File: src/rtl/operand_fetch.sv
`default_nettype none
// ============================================================================
// Module      : operand_fetch
// Description : Decode-stage operand fetch. Selects A/B operands from the
//               register file, EX-stage forwarding or the WB write. Inserts
//               load-use bubbles and holds the EX-stage register while
//               downstream stalls.
// Revision    : 1.0 - initial release
// ============================================================================
module operand_fetch #(
    parameter int unsigned ZERO_REG = 31
) (
    input  logic        clk_i,
    input  logic        rst_i,

    // Upstream instruction handshake
    input  logic        if_valid_i,
    input  logic [31:0] if_instr_i,
    input  logic [31:0] if_pc_i,
    output logic        if_ready_o,

    // Register-file read ports (read data is combinational from the selects)
    output logic [4:0]  ra_sel_o,
    output logic [4:0]  rb_sel_o,
    input  logic [31:0] rf_a_dat_i,
    input  logic [31:0] rf_b_dat_i,

    // Forwarding from the instruction currently in EX
    input  logic        ex_fwd_valid_i,
    input  logic [4:0]  ex_fwd_rc_i,
    input  logic [31:0] ex_fwd_dat_i,
    input  logic        ex_fwd_load_i,

    // Register-file write in progress this cycle
    input  logic        wb_valid_i,
    input  logic [4:0]  wb_rc_i,
    input  logic [31:0] wb_dat_i,

    // Pipeline flush
    input  logic        flush_i,

    // Downstream handshake and payload
    output logic        ex_valid_o,
    input  logic        ex_ready_i,
    output logic [5:0]  ex_op_o,
    output logic [4:0]  ex_rc_o,
    output logic [31:0] ex_a_o,
    output logic [31:0] ex_b_o,
    output logic [31:0] ex_pc_o,

    // Load-use stall cycle counter
    output logic [15:0] stall_cnt_o
);

    // ------------------------------------------------------------------------
    // Constants
    // ------------------------------------------------------------------------
    localparam logic [4:0]  c_ZERO_IDX  = 5'(ZERO_REG);
    localparam logic [15:0] c_STALL_MAX = 16'hFFFF;

    // EX-stage slot states. BUBBLE is kept distinct from EMPTY so that an
    // inserted load-use bubble is visible in the state register.
    localparam logic [1:0]  c_EMPTY     = 2'd0;
    localparam logic [1:0]  c_FULL      = 2'd1;
    localparam logic [1:0]  c_BUBBLE    = 2'd2;

    // ------------------------------------------------------------------------
    // Instruction fields
    // ------------------------------------------------------------------------
    logic [5:0]  w_op;
    logic [4:0]  w_rc;
    logic [4:0]  w_ra;
    logic [4:0]  w_rb;
    logic [15:0] w_lit;
    logic        w_is_lit;

    assign w_op     = if_instr_i[31:26];
    assign w_rc     = if_instr_i[25:21];
    assign w_ra     = if_instr_i[20:16];
    assign w_rb     = if_instr_i[15:11];
    assign w_lit    = if_instr_i[15:0];
    // Literal-type ops reuse the rb field as part of the immediate
    assign w_is_lit = (w_op[5:4] == 2'b11);

    // Register-file addresses follow the raw instruction, valid or not
    assign ra_sel_o = w_ra;
    assign rb_sel_o = w_rb;

    // ------------------------------------------------------------------------
    // Registers
    // ------------------------------------------------------------------------
    logic [1:0]  r_state_q;
    logic [5:0]  r_ex_op_q;
    logic [4:0]  r_ex_rc_q;
    logic [31:0] r_ex_a_q;
    logic [31:0] r_ex_b_q;
    logic [31:0] r_ex_pc_q;
    logic [15:0] r_stall_cnt_q;

    logic [1:0]  w_state_d;
    logic [5:0]  w_ex_op_d;
    logic [4:0]  w_ex_rc_d;
    logic [31:0] w_ex_a_d;
    logic [31:0] w_ex_b_d;
    logic [31:0] w_ex_pc_d;
    logic [15:0] w_stall_cnt_d;

    // ------------------------------------------------------------------------
    // Operand selection
    // Priority: hard-wired zero register, then EX forward (loads have no
    // result yet), then the WB write, then the register file. Checking the
    // zero register first also stops any forward targeting it.
    // ------------------------------------------------------------------------
    function automatic logic [31:0] f_select(
        input logic [4:0]  idx,
        input logic [31:0] rf_dat,
        input logic        fwd_valid,
        input logic [4:0]  fwd_rc,
        input logic [31:0] fwd_dat,
        input logic        fwd_load,
        input logic        wbv,
        input logic [4:0]  wbrc,
        input logic [31:0] wbdat
    );
        logic [31:0] res;
        if (idx == c_ZERO_IDX) begin
            res = 32'd0;
        end else if (fwd_valid && (fwd_rc == idx) && !fwd_load) begin
            res = fwd_dat;
        end else if (wbv && (wbrc == idx)) begin
            res = wbdat;
        end else begin
            res = rf_dat;
        end
        return res;
    endfunction

    logic [31:0] w_a_sel;
    logic [31:0] w_b_reg_sel;
    logic [31:0] w_b_sel;

    // Pick the A and B operand sources for the incoming instruction
    always_comb begin
        w_a_sel     = f_select(w_ra, rf_a_dat_i,
                               ex_fwd_valid_i, ex_fwd_rc_i, ex_fwd_dat_i, ex_fwd_load_i,
                               wb_valid_i, wb_rc_i, wb_dat_i);
        w_b_reg_sel = f_select(w_rb, rf_b_dat_i,
                               ex_fwd_valid_i, ex_fwd_rc_i, ex_fwd_dat_i, ex_fwd_load_i,
                               wb_valid_i, wb_rc_i, wb_dat_i);
        if (w_is_lit) begin
            w_b_sel = {{16{w_lit[15]}}, w_lit};
        end else begin
            w_b_sel = w_b_reg_sel;
        end
    end

    // ------------------------------------------------------------------------
    // Load-use hazard and handshake
    // ------------------------------------------------------------------------
    logic w_ra_hit;
    logic w_rb_hit;
    logic w_hazard;
    logic w_slot_free;
    logic w_ex_valid;

    assign w_ex_valid  = (r_state_q == c_FULL);
    assign w_slot_free = ~w_ex_valid | ex_ready_i;

    // A load in EX blocks any instruction that reads its destination; the
    // rb field is not a source for literal-type instructions.
    always_comb begin
        w_ra_hit = (ex_fwd_rc_i == w_ra);
        w_rb_hit = (ex_fwd_rc_i == w_rb) && !w_is_lit;
        w_hazard = if_valid_i && ex_fwd_valid_i && ex_fwd_load_i &&
                   (ex_fwd_rc_i != c_ZERO_IDX) && (w_ra_hit || w_rb_hit);
    end

    assign if_ready_o = w_slot_free & ~w_hazard & ~flush_i & ~rst_i;

    // ------------------------------------------------------------------------
    // Next-state logic for the EX slot, payload registers and stall counter
    // ------------------------------------------------------------------------
    always_comb begin
        w_state_d     = r_state_q;
        w_ex_op_d     = r_ex_op_q;
        w_ex_rc_d     = r_ex_rc_q;
        w_ex_a_d      = r_ex_a_q;
        w_ex_b_d      = r_ex_b_q;
        w_ex_pc_d     = r_ex_pc_q;
        w_stall_cnt_d = r_stall_cnt_q;

        if (flush_i) begin
            // Flush drops both the held and the incoming instruction
            w_state_d = c_EMPTY;
        end else if (w_slot_free) begin
            if (w_hazard) begin
                w_state_d = c_BUBBLE;
                if (r_stall_cnt_q != c_STALL_MAX) begin
                    w_stall_cnt_d = r_stall_cnt_q + 16'd1;
                end
            end else if (if_valid_i) begin
                w_state_d = c_FULL;
                w_ex_op_d = w_op;
                w_ex_rc_d = w_rc;
                w_ex_a_d  = w_a_sel;
                w_ex_b_d  = w_b_sel;
                w_ex_pc_d = if_pc_i;
            end else begin
                w_state_d = c_EMPTY;
            end
        end
        // FULL with downstream stalled: everything holds
    end

    // State and payload registers with synchronous reset
    always_ff @(posedge clk_i) begin
        if (rst_i) begin
            r_state_q     <= c_EMPTY;
            r_ex_op_q     <= 6'd0;
            r_ex_rc_q     <= 5'd0;
            r_ex_a_q      <= 32'd0;
            r_ex_b_q      <= 32'd0;
            r_ex_pc_q     <= 32'd0;
            r_stall_cnt_q <= 16'd0;
        end else begin
            r_state_q     <= w_state_d;
            r_ex_op_q     <= w_ex_op_d;
            r_ex_rc_q     <= w_ex_rc_d;
            r_ex_a_q      <= w_ex_a_d;
            r_ex_b_q      <= w_ex_b_d;
            r_ex_pc_q     <= w_ex_pc_d;
            r_stall_cnt_q <= w_stall_cnt_d;
        end
    end

    // ------------------------------------------------------------------------
    // Outputs
    // ------------------------------------------------------------------------
    assign ex_valid_o  = w_ex_valid;
    assign ex_op_o     = r_ex_op_q;
    assign ex_rc_o     = r_ex_rc_q;
    assign ex_a_o      = r_ex_a_q;
    assign ex_b_o      = r_ex_b_q;
    assign ex_pc_o     = r_ex_pc_q;
    assign stall_cnt_o = r_stall_cnt_q;

endmodule
`default_nettype wire
File: config.mk
export PLATFORM = ihp-sg13g2
export DESIGN_NAME = operand_fetch
export DESIGN_NICKNAME = d
export VERILOG_FILES = /design/src/rtl/operand_fetch.sv
export SDC_FILE = /design/constraint.sdc
export NUM_CORES = 1
export LEC_CHECK = 0
export BUFFER_PORTS_ARGS = -buffer_cell sg13g2_buf_2
export CAP_MARGIN = 5
export CORE_UTILIZATION = 33
export CTS_CLUSTER_DIAMETER = 30
export DETAILED_ROUTE_END_ITERATION = 6
export GPL_ROUTABILITY_DRIVEN = 0
export GPL_TIMING_DRIVEN = 0
export PLACE_DENSITY_LB_ADDON = 0.25
export SLEW_MARGIN = 5
export SYNTH_ARGS = -nofsm -noshare
export SYNTH_HDL_FRONTEND = slang
export SYNTH_SLANG_ARGS = --single-unit
File: constraint.sdc
create_clock -name clk_i -period 1.5 [get_ports clk_i]
set_clock_uncertainty 0.2 [all_clocks]
set_input_delay 0.225 -clock clk_i [delete_from_list [all_inputs] [get_ports clk_i]]
set_output_delay 0.225 -clock clk_i [all_outputs]
set_load 0.01 [all_outputs]
==> metrics.md, run 1 <==
| Metric | Value |
|---|---|
| Status | complete, but fails checks |
| Failing checks | max-fanout violations, negative setup slack |
| Via count | 8903 |
| Fin nets | 1822 |
| Post-Layout Cell Count | 1613 |
| CP max stage delay | 0.17 ns |
| Post-synth top area share | 44.8% |
| Layout cell share with drive strength beyond 1 | 31.6% |
| Core area | 40700 µm² |
| Final period util | 106% |
| CP max stage cell | dfrbpq_1 |
| Bufs on Longest Clock Path | 3 |
| Wl on Metal2 | 25.7 mm |
| Maximum vdd drop | 0.0187 V |
| Metal4 Routed Length | 2.83 mm |
| Syn Std Cell Area | 13700 µm² |
| Worst-Skew Late Latency | 0.37 ns |
| Metal3 WL | 21.9 mm |
| Largest net degree at the start of global routing | 17 |
| First-pass GRT wire length | 72.8 mm |
| Setup-failing EPs final | 44 |
| Power Density | 459 nW/µm² |
| Clock power frac | 41.5% |
| Total wire length | 50.5 mm |
| Tot GR Track Use | 11.5% |
| Vias per cell | 5.52 |
| Synth area leaders | dfrbpq_1 (45%), a221oi_1 (10%), nor2_1 (7.5%) |
| CTS clk-pin slew, worst paths | 0.03 ns |
| Register area | 6130 µm² |
| Antenna violations before repair | 0 |
| CP arrival | 1.61 ns |
| Root Buffer | buf_8 |
| Die W | 239 µm |
| Total die area | 56900 µm² |
| Cells after DPL | 1376 |
| Commonest cells after routing, fill and taps aside | buf_2 (362), nor2_1 (141), dlygate4sd3_1 (139) |
| Fin. max-slew vios | 0 |
| Count of unique library cells instantiated by Yosys | 32 |
| Height of the die | 239 µm |
| Worst path cell trace | nor2b_2 > a21oi_2 > and2_1 > o21ai_1 > buf_8 > buf_16 > buf_16 > buf_16 > buf_16 > buf_16 > buf_1 > a221oi_1 |
| Worst Setup Slack, final | -0.0867 ns |
| Seq/Total Area, Yosys | 44.8% |
| Least-Margin Pin Slew | 0.264 ns |
| Clock sinks | 125 |
| Critical-path maximum fanout | 7 |
| Number of synthesized register bits | 125 |
| Boundary pin count | 345 |
| Logic pwr share | 14.5% |
| Multi-input logic area | 6620 µm² |
| Yosys warning count | 1 |
| Hold Crit Class | in -> reg |
| Total power | 0.0108 W |
| Syn_area_per_cell | 16.2 µm² |
| Drt first pass iters | 5 |
| Initial DRC count | 648 |
| Crit path capture type | flop |
| Avg WL per Cell | 31.3 µm |
| Placed cell area | 18300 µm² |
| Internal cell power | 0.00878 W |
| Gate Count Post-Synth | 844 |
| Max-fanout violation count | 1 |
| Sw Pwr | 0.00204 W |
| Port Buf Inserts | 342 |
| Most area-hungry cell type in the Yosys netlist | dfrbpq_1 |
| Relative slew margins | 89.5% |
| # fillers | 2176 |
| Critical path type | reg -> reg |
| Final setup TNS | -1.16 ns |
| Rows | 53 |
| Most common cell after layout, fill and taps aside | buf_2 |
| Diode count | 0 |
| Fin crit period | 1.59 ns |
| Area Overhead vs Synth | 72.5% |
| RSZ-0062 raised after global routing | true |
| Number of global-route vias before repair | 9398 |
| Switch share | 18.9% |
| Number of max-cap violations | 0 |
| Tapcells | 0 |
| Final Cell Area | 23600 µm² |
| Pleak | 1280 nW |
| Seq pwr share | 44.0% |
| Crit path buf inv count | 7 |
| CTS tree | done |
| Dpl hpwl | 38.5 mm |
| Fmax | 630 MHz |
| Post-route DRC | 0 |
| Clock buffers created by TritonCTS | 49 |
| ANT nets after route | 0 |
| Congestion Overflow GR | 0 |
| Worst Path Required | 1.53 ns |
| CP top delay family | buffers and inverters |
| Hold Vio Cnt, Final | 0 |
| Critical path launch point type | flop |
| Cell mode on critical path | buf_16 |
| CTS H-tree lvls | 5 |
| Initial Util | 33.6% |
## final timing paths
check | startpoint | to | slack [ns] | cells past startpoint
max | r_state_q[0] | ex_b_o[2] | -0.09 | 12
min reg2reg | ex_b_o[3] | ex_b_o[3] | 0.10 | 2
max reg2reg | r_state_q[0] | ex_b_o[2] | -0.09 | 12
min | rf_b_dat_i[12] | ex_b_o[12] | 0.02 | 4
## cells in the mapped netlist
library cell	number
nor3_2	2
o21ai_1	6
nand2b_1	2
or2_1	1
dfrbpq_1	125
and2_1	7
tiehi	1
a22oi_1	2
nand4_1	8
and4_1	8
buf_8	5
xor2_1	20
a221oi_1	96
nor4_2	4
nor4_1	1
a21oi_2	1
buf_2	11
nand3_1	3
and3_1	3
a21o_1	35
buf_1	70
nand3b_1	2
buf_4	7
inv_1	38
mux2_1	52
nor2b_1	57
or3_1	36
nor3_1	37
a21oi_1	22
nand2_1	39
xnor2_1	1
nor2_1	142
## kinds of logic after synthesis
kind of cell / count (synthesis) / share of synthesized area, %
and+or+nand+nor: 352 / 22.9
AOI/OAI and AO/OA: 162 / 15.6
buffers and inverters: 131 / 7.56
DFF: 125 / 44.8
muxes: 52 / 6.90
xor gates and xnor gates: 21 / 2.23
other: 1 / 0.0531
## what timing repair did
action,CTS,global route
hold buffers,138,1
hold endpoints to repair,111,1
resized for setup,90,58
setup buffers,35,20
pin swaps,28,65
setup endpoints to repair,117,102
## worst register-to-register path: stages, from the launching register on
cell      delay [ns]
dfrbpq_1        0.17
nor2b_2         0.09
a21oi_2         0.10
and2_1          0.11
o21ai_1         0.09
buf_8           0.11
buf_16          0.08
buf_16          0.07
buf_16          0.08
buf_16          0.07
buf_16          0.07
buf_1           0.07
a221oi_1        0.15
## metrics by stage
step | utilization [%] | hold slack [ns] | worst slack [ns]
floorplan | - | 0.0831 | -0.0351
global placement | 43.9 | 0.0924 | -0.558
detailed placement | 45.0 | 0.0959 | -1.46
CTS | 56.6 | 0.000872 | -0.00743
global route | 58.0 | 0.00704 | -0.131
finish | 58.0 | 0.0182 | -0.0867
## state kept, by name (all words and copies together) (netlist names)
| register | cells |
|---|---|
| r_state_q | 2 |
| ex_op_o | 6 |
| ex_a_o | 32 |
| stall_cnt_o | 16 |
| ex_pc_o | 32 |
| ex_rc_o | 5 |
| ex_b_o | 32 |
## per-layer routing
| metal | global-route usage [%] | share of wire [%] |
|---|---|---|
| Metal2 | 28.3 | 51 |
| Metal3 | 18.0 | 43 |
| Metal4 | 0.735 | 5.6 |
| Metal5 | 0 | 0.057 |
## area by class of cell
type / count / area share, %
buffer: 86 / 4.87
clock buffer: 49 / 6.37
clock inverter: 3 / 0.0692
inverter: 38 / 0.877
multi-input combinational: 587 / 28.1
sequential: 125 / 26.0
tie: 125 / 3.84
timing repair buffer: 600 / 29.9
## power groups by stage
stage,Combinational (W),Clock (W),Sequential (W)
2_1_floorplan,0.000547,0,0.00482
3_5_place_dp,0.00113,0,0.00480
5_1_grt,0.00168,0.00474,0.00477
3_3_place_gp,0.00107,0,0.00479
4_1_cts,0.00148,0.00455,0.00476
6_report,0.00157,0.00450,0.00476
Note: power is estimated with default switching activity, not from simulation.
==> inputs of run 2 (changes only) <==
--- a/config.mk
+++ b/config.mk
@@ -5,7 +5,7 @@
 export SDC_FILE = /design/constraint.sdc
 export NUM_CORES = 1
 export LEC_CHECK = 0
-export BUFFER_PORTS_ARGS = -buffer_cell sg13g2_buf_2
+export BUFFER_PORTS_ARGS = -buffer_cell sg13g2_buf_1
 export CAP_MARGIN = 5
 export CORE_UTILIZATION = 33
 export CTS_CLUSTER_DIAMETER = 30
==> run 2 against run 1 <==
Compared with the run above: the run still ends with max-fanout violations, negative setup slack unresolved; global-route usage fell by 0.13 points; largest power group unchanged; sequential share of layout area rose by 0.82 points; final area fell by 3.1%; combinational power is 8% lower; largest cell class unchanged; register-to-register slack gained 0.06 ns.
==> metrics.md, run 2 (synthesized netlist as in run 1, its figures left out) <==
| Metric | Value |
|---|---|
| Hold Vio Cnt, Final | 0 (unchanged) |
| Switch share | 19.3% (+0.40 points) |
| Post-Layout Cell Count | 1610 (-0.19%) |
| Power Density | 470 nW/µm² (+2.4%) |
| Tot GR Track Use | 11.4% (-0.13 points) |
| Die W | 239 µm (unchanged) |
| Via count | 8969 (+0.74%) |
| Most common cell after layout, fill and taps aside | buf_1 |
| Fin crit period | 1.54 ns (-0.0510 ns) |
| CTS tree | done |
| Final period util | 102% (-3.4 points) |
| Total wire length | 50.3 mm (-0.28%) |
| Hold Crit Class | in -> reg |
| Fin nets | 1819 (-0.16%) |
| Metal3 WL | 21.8 mm (-0.55%) |
| Status | complete, but fails checks |
| Initial DRC count | 605 (-6.6%) |
| Avg WL per Cell | 31.3 µm (about the same) |
| Number of max-cap violations | 0 (unchanged) |
| Placed cell area | 17700 µm² (-3.4%) |
| Final setup TNS | -0.351 ns (+0.811 ns) |
| Critical-path maximum fanout | 8 (+1) |
| Antenna violations before repair | 0 (unchanged) |
| Metal4 Routed Length | 2.58 mm (-9.0%) |
| Largest net degree at the start of global routing | 17 (unchanged) |
| Diode count | 0 (unchanged) |
| Clock buffers created by TritonCTS | 49 (unchanged) |
| Worst-Skew Late Latency | 0.37 ns (about the same) |
| Commonest cells after routing, fill and taps aside | buf_1 (447), nor2_1 (141), dlygate4sd3_1 (130) |
| Internal cell power | 0.00868 W (-1.2%) |
| Fin. max-slew vios | 0 (unchanged) |
| Height of the die | 239 µm (unchanged) |
| Failing checks | max-fanout violations, negative setup slack |
| Pleak | 1290 nW (+0.82%) |
| Crit. Startpoint | wb_rc_i[1] |
| R2r worst-path depth | 11 (-1) |
| Crit path capture type | flop |
| Initial Util | 33.6% (unchanged) |
| Fmax | 651 MHz (+3.3%) |
| First-pass GRT wire length | 71.8 mm (-1.3%) |
| Wl on Metal2 | 25.8 mm (+0.39%) |
| Layout cell share with drive strength beyond 1 | 12.0% (-20 points) |
| Setup-failing EPs final | 26 (-41%) |
| Worst Path Required | 1.54 ns (about the same) |
| Hold Startpoint | rf_a_dat_i[3] |
| Maximum vdd drop | 0.0131 V (-30%) |
| Bufs on Longest Clock Path | 3 (unchanged) |
| Drt first pass iters | 5 (unchanged) |
| Worst hold path cell count | 4 (unchanged) |
| Cells after DPL | 1376 (unchanged) |
| Congestion Overflow GR | 0 (unchanged) |
| Clock sinks | 125 (unchanged) |
| Reg2reg start | r_state_q[0] |
| Max-fanout violation count | 1 (unchanged) |
| Area Overhead vs Synth | 67.2% |
| Critical path launch point type | input pin |
| Seq pwr share | 44.3% (+0.3 points) |
| CTS clk-pin slew, worst paths | 0.03 ns (about the same) |
| Tapcells | 0 (unchanged) |
| Clock power frac | 42.2% (+0.7 points) |
| Logic pwr share | 13.5% (-1.0 points) |
| Rows | 53 (unchanged) |
| Root Buffer | buf_8 |
| Critical path type | in -> reg |
| Core area | 40700 µm² (unchanged) |
| RSZ-0062 raised after global routing | true |
| Vias per cell | 5.57 (+0.93%) |
| Boundary pin count | 345 (unchanged) |
| Dpl hpwl | 38.1 mm (-0.88%) |
| Port Buf Inserts | 342 (unchanged) |
| Least-Margin Pin Slew | 0.266 ns (+0.00220 ns) |
| Sw Pwr | 0.00207 W (+1.4%) |
| CTS H-tree lvls | 5 (unchanged) |
| CP arrival | 1.57 ns (-0.04 ns) |
| ANT nets after route | 0 (unchanged) |
| # fillers | 2240 (+2.9%) |
| Number of global-route vias before repair | 9260 (-1.5%) |
| Worst Setup Slack, final | -0.0357 ns (+0.0510 ns) |
| Post-route DRC | 0 (unchanged) |
| Total die area | 56900 µm² (unchanged) |
| Final Cell Area | 22900 µm² (-3.1%) |
| Relative slew margins | 89.4% (about the same) |
==> run 2: stage by stage <==
stage          setup WS [ns]  utilization [%]  total power [W]  hold WS [ns]
2_1_floorplan        -0.0351                -          0.00537        0.0831
3_3_place_gp          -0.591             42.3          0.00577        0.0920
3_5_place_dp           -1.48             43.5          0.00584        0.0933
4_1_cts              -0.0374             54.4           0.0107       0.00258
5_1_grt               -0.110             56.2           0.0111        0.0113
6_report             -0.0357             56.2           0.0107        0.0262
==> run 2: power groups by stage <==
stage,Sequential [W],Combinational [W],Clock [W]
finish,0.00476,0.00145,0.00453
detailed placement,0.00480,0.00104,0
floorplan,0.00482,0.000547,0
CTS,0.00476,0.00135,0.00458
global route,0.00477,0.00157,0.00478
global placement,0.00479,0.000983,0
==> run 2: timing repair <==
item | CTS | global route
setup buffers | 37 | 26
resized for setup | 96 | 87
pin swaps | 44 | 45
endpoints found under the hold margin | 108 | 1
hold buffers | 129 | 2
gates cloned | 0 | 0
endpoints found under the setup margin | 120 | 104
==> run 2: path summary, 6_finish.rpt <==
path,end,slack [ns]
max reg2reg,ex_pc_o[20],-0.03
max,ex_b_o[8],-0.04
min,ex_a_o[3],0.03
min reg2reg,ex_b_o[7],0.10
==> run 2: per-layer routing <==
metal	global-route usage, %	up-vias	share of wire [%]
Metal5	0.115	-	0.32
Metal4	0.628	10	5.1
Metal3	17.9	306	43
Metal2	27.8	4143	51
Metal1	-	4510	-
==> run 2: worst max-delay path: stages <==
cell and delay [ns]:
buf_1 0.08, xor2_1 0.11, nor4_2 0.18, buf_2 0.14
nand3b_1 0.10, buf_2 0.12, buf_4 0.09, buf_2 0.13
a221oi_1 0.19, or3_1 0.13, a221oi_1 0.07
==> run 2: final cells by class <==
cell class                 instances  area, µm²  share of cell area, %
clock inverter                     3       16.3                 0.0714
tie                              125        907                   3.97
clock buffer                      49       1500                   6.58
buffer                            85        978                   4.28
inverter                          38        207                  0.904
timing repair buffer             598       6480                   28.4
multi-input combinational        587       6640                   29.0
sequential                       125       6130                   26.8
